## config.mk

```make
export PLATFORM = ihp-sg13g2
export DESIGN_NAME = ps2_receiver
export DESIGN_NICKNAME = d
export VERILOG_FILES = /design/src/rtl/ps2_pkg.sv /design/src/rtl/ps2_fifo.sv /design/src/rtl/ps2_receiver.sv
export SDC_FILE = /design/constraint.sdc
export NUM_CORES = 1
export LEC_CHECK = 0
export ABC_AREA = 1
export BUFFER_PORTS_ARGS = -buffer_cell sg13g2_buf_2
export CORE_AREA = 18 18 172 175
export CTS_BUF_LIST = sg13g2_buf_2
export CTS_CLUSTER_DIAMETER = 50
export DETAILED_ROUTE_END_ITERATION = 10
export DIE_AREA = 0 0 190 193
export PLACE_DENSITY = 0.73
export SYNTH_ARGS = -nofsm -noshare
export SYNTH_HDL_FRONTEND = slang
export SYNTH_SLANG_ARGS = --single-unit
```

## constraint.sdc

```tcl
create_clock -name clk -period 3.05 [get_ports clk]
set_input_delay 0.305 -clock clk [delete_from_list [all_inputs] [get_ports clk]]
set_output_delay 0.305 -clock clk [all_outputs]
set_load 0.03 [all_outputs]
```

## src/rtl/ps2_pkg.sv

```systemverilog
// Shared PS/2 definitions: shift FSM encodings, frame geometry and the scan codes
// the downstream decode stage keys on.
package ps2_pkg;

    localparam logic [0:0] ST_IDLE = 1'b0;
    localparam logic [0:0] ST_RECV = 1'b1;

    localparam int FRAME_BITS = 11;

    localparam logic [7:0] BREAK_CODE = 8'hF0;
    localparam logic [7:0] SHIFT_CODE = 8'h12;
    localparam logic [7:0] CTRL_CODE  = 8'h14;

    // Frame layout: [0] start, [8:1] data LSB first, [9] odd parity, [10] stop.
    function automatic logic frame_ok(input logic [FRAME_BITS-1:0] f);
        return !f[0] && f[10] && (^f[9:1]);
    endfunction

endpackage

```

## src/rtl/ps2_fifo.sv

```systemverilog
// Synchronous FIFO, combinational head read; pop on empty is ignored, push on full
// is dropped unless a pop happens in the same cycle.
module ps2_fifo #(
    parameter int DEPTH = 8,
    parameter int WIDTH = 8
) (
    input  logic             clk,
    input  logic             rst,
    input  logic             push_i,
    input  logic             pop_i,
    input  logic [WIDTH-1:0] wdata_i,
    output logic [WIDTH-1:0] rdata_o,
    output logic             full_o,
    output logic             empty_o
);

    localparam int AW = $clog2(DEPTH);

    logic [WIDTH-1:0] mem_q [DEPTH];
    logic [AW-1:0]    wr_ptr_q, rd_ptr_q;
    logic [AW:0]      count_q;
    logic             pop_ok, push_ok;

    assign full_o  = (count_q == (AW+1)'(DEPTH));
    assign empty_o = (count_q == '0);
    assign rdata_o = mem_q[rd_ptr_q];

    assign pop_ok  = pop_i && !empty_o;
    assign push_ok = push_i && (!full_o || pop_ok);

    always_ff @(posedge clk) begin
        if (rst) begin
            wr_ptr_q <= '0;
            rd_ptr_q <= '0;
            count_q  <= '0;
        end else begin
            if (push_ok) wr_ptr_q <= wr_ptr_q + 1'b1;
            if (pop_ok)  rd_ptr_q <= rd_ptr_q + 1'b1;
            case ({push_ok, pop_ok})
                2'b10:   count_q <= count_q + 1'b1;
                2'b01:   count_q <= count_q - 1'b1;
                default: count_q <= count_q;
            endcase
        end
    end

    always_ff @(posedge clk) begin
        if (push_ok) mem_q[wr_ptr_q] <= wdata_i;
    end

endmodule

```

## src/rtl/ps2_receiver.sv

```systemverilog
// PS/2 keyboard front end: sync pins, deserialise/check 11-bit frames, buffer bytes.
// Pin-to-edge 3 clk; pop at edge T gives data_out/rec_flag from T+1; full FIFO drops and flags overflow.
module ps2_receiver
    import ps2_pkg::*;
#(
    parameter int FIFO_DEPTH     = 8,
    parameter int TIMEOUT_CYCLES = 50000
) (
    input  logic       clk,
    input  logic       rst,
    input  logic       ps2_clk,
    input  logic       ps2_data,
    input  logic       rd_en,
    output logic [7:0] data_out,
    output logic       rec_flag,
    output logic       ready,
    output logic       overflow,
    output logic [7:0] frame_err_cnt
);

    localparam int TW = (TIMEOUT_CYCLES > 2) ? $clog2(TIMEOUT_CYCLES) : 1;
    localparam logic [TW-1:0] TMO_MAX   = TW'(TIMEOUT_CYCLES - 1);
    localparam logic [3:0]    LAST_BIT  = 4'(FRAME_BITS - 1);

    logic ps2c_s1_q, ps2c_s2_q, ps2c_prev_q;
    logic ps2d_s1_q, ps2d_s2_q;
    logic fe;

    logic [0:0]            state_q, state_d;
    logic [3:0]            bit_idx_q, bit_idx_d;
    logic [FRAME_BITS-1:0] frame_q, frame_d;
    logic [TW-1:0]         tmo_q, tmo_d;
    logic [7:0]            err_cnt_q, err_cnt_d;
    logic                  ovf_q, ovf_d;
    logic [7:0]            dout_q, dout_d;
    logic                  rec_q, rec_d;

    logic       push, pop, err_inc;
    logic [7:0] fifo_rdata;
    logic       fifo_full, fifo_empty;

    assign fe = ps2c_prev_q && !ps2c_s2_q;

    always_ff @(posedge clk) begin
        if (rst) begin
            ps2c_s1_q   <= 1'b1;
            ps2c_s2_q   <= 1'b1;
            ps2c_prev_q <= 1'b1;
            ps2d_s1_q   <= 1'b1;
            ps2d_s2_q   <= 1'b1;
        end else begin
            ps2c_s1_q   <= ps2_clk;
            ps2c_s2_q   <= ps2c_s1_q;
            ps2c_prev_q <= ps2c_s2_q;
            ps2d_s1_q   <= ps2_data;
            ps2d_s2_q   <= ps2d_s1_q;
        end
    end

    always_comb begin
        state_d   = state_q;
        bit_idx_d = bit_idx_q;
        frame_d   = frame_q;
        tmo_d     = tmo_q;
        push      = 1'b0;
        err_inc   = 1'b0;

        case (state_q)
            ST_IDLE: begin
                tmo_d = '0;
                if (fe && !ps2d_s2_q) begin
                    frame_d   = '0;
                    bit_idx_d = 4'd1;
                    state_d   = ST_RECV;
                end
            end
            default: begin
                if (fe) begin
                    tmo_d              = '0;
                    frame_d[bit_idx_q] = ps2d_s2_q;
                    bit_idx_d          = bit_idx_q + 4'd1;
                    if (bit_idx_q == LAST_BIT) begin
                        // Stop bit just landed: judge the whole frame this cycle.
                        state_d   = ST_IDLE;
                        bit_idx_d = '0;
                        push      = frame_ok(frame_d);
                        err_inc   = !frame_ok(frame_d);
                    end
                end else if (tmo_q == TMO_MAX) begin
                    state_d   = ST_IDLE;
                    bit_idx_d = '0;
                    tmo_d     = '0;
                    err_inc   = 1'b1;
                end else begin
                    tmo_d = tmo_q + 1'b1;
                end
            end
        endcase
    end

    always_comb begin
        pop       = rd_en && !fifo_empty;
        dout_d    = dout_q;
        rec_d     = 1'b0;
        ovf_d     = ovf_q;
        err_cnt_d = err_cnt_q;
        if (pop) begin
            dout_d = fifo_rdata;
            rec_d  = 1'b1;
        end
        if (push && fifo_full && !pop) ovf_d = 1'b1;
        if (err_inc && err_cnt_q != 8'hFF) err_cnt_d = err_cnt_q + 8'd1;
    end

    always_ff @(posedge clk) begin
        if (rst) begin
            state_q   <= ST_IDLE;
            bit_idx_q <= '0;
            frame_q   <= '0;
            tmo_q     <= '0;
            err_cnt_q <= '0;
            ovf_q     <= 1'b0;
            dout_q    <= '0;
            rec_q     <= 1'b0;
        end else begin
            state_q   <= state_d;
            bit_idx_q <= bit_idx_d;
            frame_q   <= frame_d;
            tmo_q     <= tmo_d;
            err_cnt_q <= err_cnt_d;
            ovf_q     <= ovf_d;
            dout_q    <= dout_d;
            rec_q     <= rec_d;
        end
    end

    ps2_fifo #(
        .DEPTH (FIFO_DEPTH),
        .WIDTH (8)
    ) u_fifo (
        .clk     (clk),
        .rst     (rst),
        .push_i  (push),
        .pop_i   (pop),
        .wdata_i (frame_d[8:1]),
        .rdata_o (fifo_rdata),
        .full_o  (fifo_full),
        .empty_o (fifo_empty)
    );

    assign data_out      = dout_q;
    assign rec_flag      = rec_q;
    assign ready         = !fifo_empty;
    assign overflow      = ovf_q;
    assign frame_err_cnt = err_cnt_q;

endmodule

```

==> flow_metrics.tcl <==
set metrics [dict create \
    drc_errors 0 \
    nFillCells 1332 \
    rr_startpoint "bit_idx_q[2]" \
    path_clk_slew_ps 50 \
    ys_ff_latch 129 \
    grt_pass1_wl_microns 30700 \
    fmax_mhz 411 \
    core_sq_um 23800 \
    io_buffers 23 \
    arrival_ps 2720 \
    detail_route.wirelength.metal2_microns 10100 \
    dr_wl_metal4_microns 320 \
    max_slew_margin 0.822 \
    grt.total_usage 0.0710 \
    cts_buffers 49 \
    yosysSeqAreaShare 0.547 \
    setup_tns_ps 0 \
    drv_slew 0 \
    yosys.area.top_type_share 0.547 \
    slowest_delay_ps 380 \
    gp_congestion 0.439 \
    num_vias 5108 \
    final_nets 965 \
    metal3_length_microns 8170 \
    cts.sinks 129 \
    drive_gt1_frac 0.120 \
    rsz0062_at_grt "no" \
    routed_wirelength_microns 18500 \
    fp.dieH_microns 193 \
    rows 41 \
    first_pass_iters 4 \
    finClkSkew_ps 16.0 \
    antenna_cells 0 \
    drtIter0Drc 201 \
    cts_resized 0 \
    post-dp-hpwl_microns 14100 \
    min_path_cells 3 \
    reg2regPathDepth 17 \
    worst_slew_pin_slew_ps 447 \
    first_global_vias 5317 \
    peakVddDrop_mv 5.14 \
    crit_top_cell "nand2_1" \
    start_kind "register" \
    htree_levels 5 \
    whs_ps 149 \
    critPathRequiredTime_ps 3330 \
    viasPerCell 5.33 \
    dieWidth_microns 190 \
    synthCells 750 \
    hp-start "rst" \
    synthTopCellsByArea "dfrbpq_1 55%, nand2_1 9.4%, o21ai_1 6.2%" \
    grt_max_degree 17 \
    power_density_nw_per_um2 271 \
    root_buffer "buf_2" \
    violations "max-fanout violations" \
    path_class "register to register" \
    tritoncts "built" \
    cp_max_fo 8 \
    cap_violations 0 \
    routedWlPerCell_microns 19.3 \
    ys_warn_count 1 \
    period_share 0.798 \
    drv_fanout 1 \
    hold_viol_final 0 \
    antenna_found_initial 0 \
    worstSkewPairLatency_ps 420 \
    avgSynthCellArea_sq_um 15.4 \
    final-setup-viol-count 0 \
    critical-path-slowest-cell "nand4_1" \
    cp-startpoint "bit_idx_q[2]" \
    yosysMostFrequentCell "nand2_1" \
    globalRoute.totalOverflow 0 \
    hold_path_class "input pin to register" \
    initial_core_util 0.486 \
    fp.dieArea_sq_um 36700 \
    end_kind "register" \
    cts.path.max_buffers 3 \
    leakagePower_uw 0.710 \
    ant_nets 0 \
    boundaryPins 24 \
    synth_common_cells "149 x nand2_1, 129 x dfrbpq_1, 79 x o21ai_1, 65 x nor2_1, 49 x inv_1" \
    nWellTaps 0 \
    synth_top_cell_by_area "dfrbpq_1" \
    status "complete, but fails checks" \
    crit_chain "inv_4 -> nor2_2 -> nand2_2 -> nand2_1 -> nand2_1 -> xnor2_1 -> nand2_2 -> nand2_1 -> nand2_1 -> nand2_2 -> a21oi_2 -> nand3_1 -> nor2b_2 -> nand4_1 -> buf_1 -> buf_1 -> o21ai_1" \
    synth-main-ff-cell "dfrbpq_1" \
    period_needed_ps 2440 \
    syn_area_sq_um 11600 \
    fin_util 0.553 \
    synth.distinct_cells 32 \
    syn2layout_area_growth_pct 13.9 \
]
## worst max-delay path: cells and delay by family, from the launching register on
family,cells,cell delay (ps)
compound gates,2,200
xor+xnor,1,120
buf+inv,3,360
flops,1,270
simple gates,11,1350
## cells in the final DEF (no fill, tap or decap), types with 2 or more instances in the layout
cell           count
nand2b_1          35
nor4_1             2
nand4_1            4
dfrbpq_1         129
nor2b_2            2
a21oi_1           34
buf_2             73
nand2_1          149
a221oi_1           4
a22oi_1           15
nor3_1            31
nand2_2           17
xnor2_1            7
inv_1             50
tiehi            129
inv_2              6
buf_1             49
a21oi_2            5
nor2_2             9
nand3_1           48
dlygate4sd3_1      2
nor2b_1            8
o21ai_1           79
nor2_1            65
## through the flow
step                      total power, uW  area (sq um)  std cells  setup WS, ps
after global placement               2870         12700        907           697
final                                3570         13200        959           615
after detailed placement             2880         12700        907           671
after global routing                 3720         13200        959           323
after floorplan                      2740         12500        878          1220
after CTS                            3580         13100        957           629
## cell families after synthesis
| group | Yosys count | synth area share |
|---|---|---|
| compound gates | 137 | 0.114 |
| xor+xnor | 8 | 0.0100 |
| buf+inv | 101 | 0.0619 |
| flops | 129 | 0.547 |
| other cells | 1 | 0.000628 |
| simple gates | 374 | 0.267 |
## power by group
group | total [uW] | internal [uW] | switching, uW
sequential | 2390 | 2350 | 33.3
clock | 718 | 315 | 402
combinational | 462 | 153 | 308
total | 3570 | 2820 | 743
## worst paths after layout
path                                            to  slack, ps
worst max-delay path            u_fifo.mem_q[0][6]        610
worst max register to register  u_fifo.mem_q[0][6]        610
worst min register to register           ps2c_s2_q        280
worst min-delay path                     ps2c_s2_q        150
## layer usage
layer,share of wire,global-route usage,vias up
Metal5,0,0,-
Metal3,0.44,0.116,48
Metal2,0.54,0.175,2231
Metal1,-,-,2829
Metal4,0.017,0,0
## layout make-up
type                    instances  area, sq um  area share
flip-flops and latches        129         6320       0.480
clock buffers                  49          445      0.0338
tie cells                     129          936      0.0711
clock inverters                 1         5.44    0.000413
repair buffers                 75          606      0.0460
multi-input cells             519         4520       0.343
inverters                      57          339      0.0258
## state kept, by name, summed over array words and instances (netlist names), 3 cells and up
register         cells
u_fifo.wr_ptr_q      3
u_fifo.count_q       4
frame_q             11
u_fifo.rd_ptr_q      3
bit_idx_q            4
data_out             8
tmo_q               16
u_fifo.mem_q        64
frame_err_cnt        8
## repair_timing
item	4_1_cts	5_1_grt
hold buffers	0	2
hold endpoints to repair	0	2
setup buffers	0	0
Power figures use the tool's default switching activity.
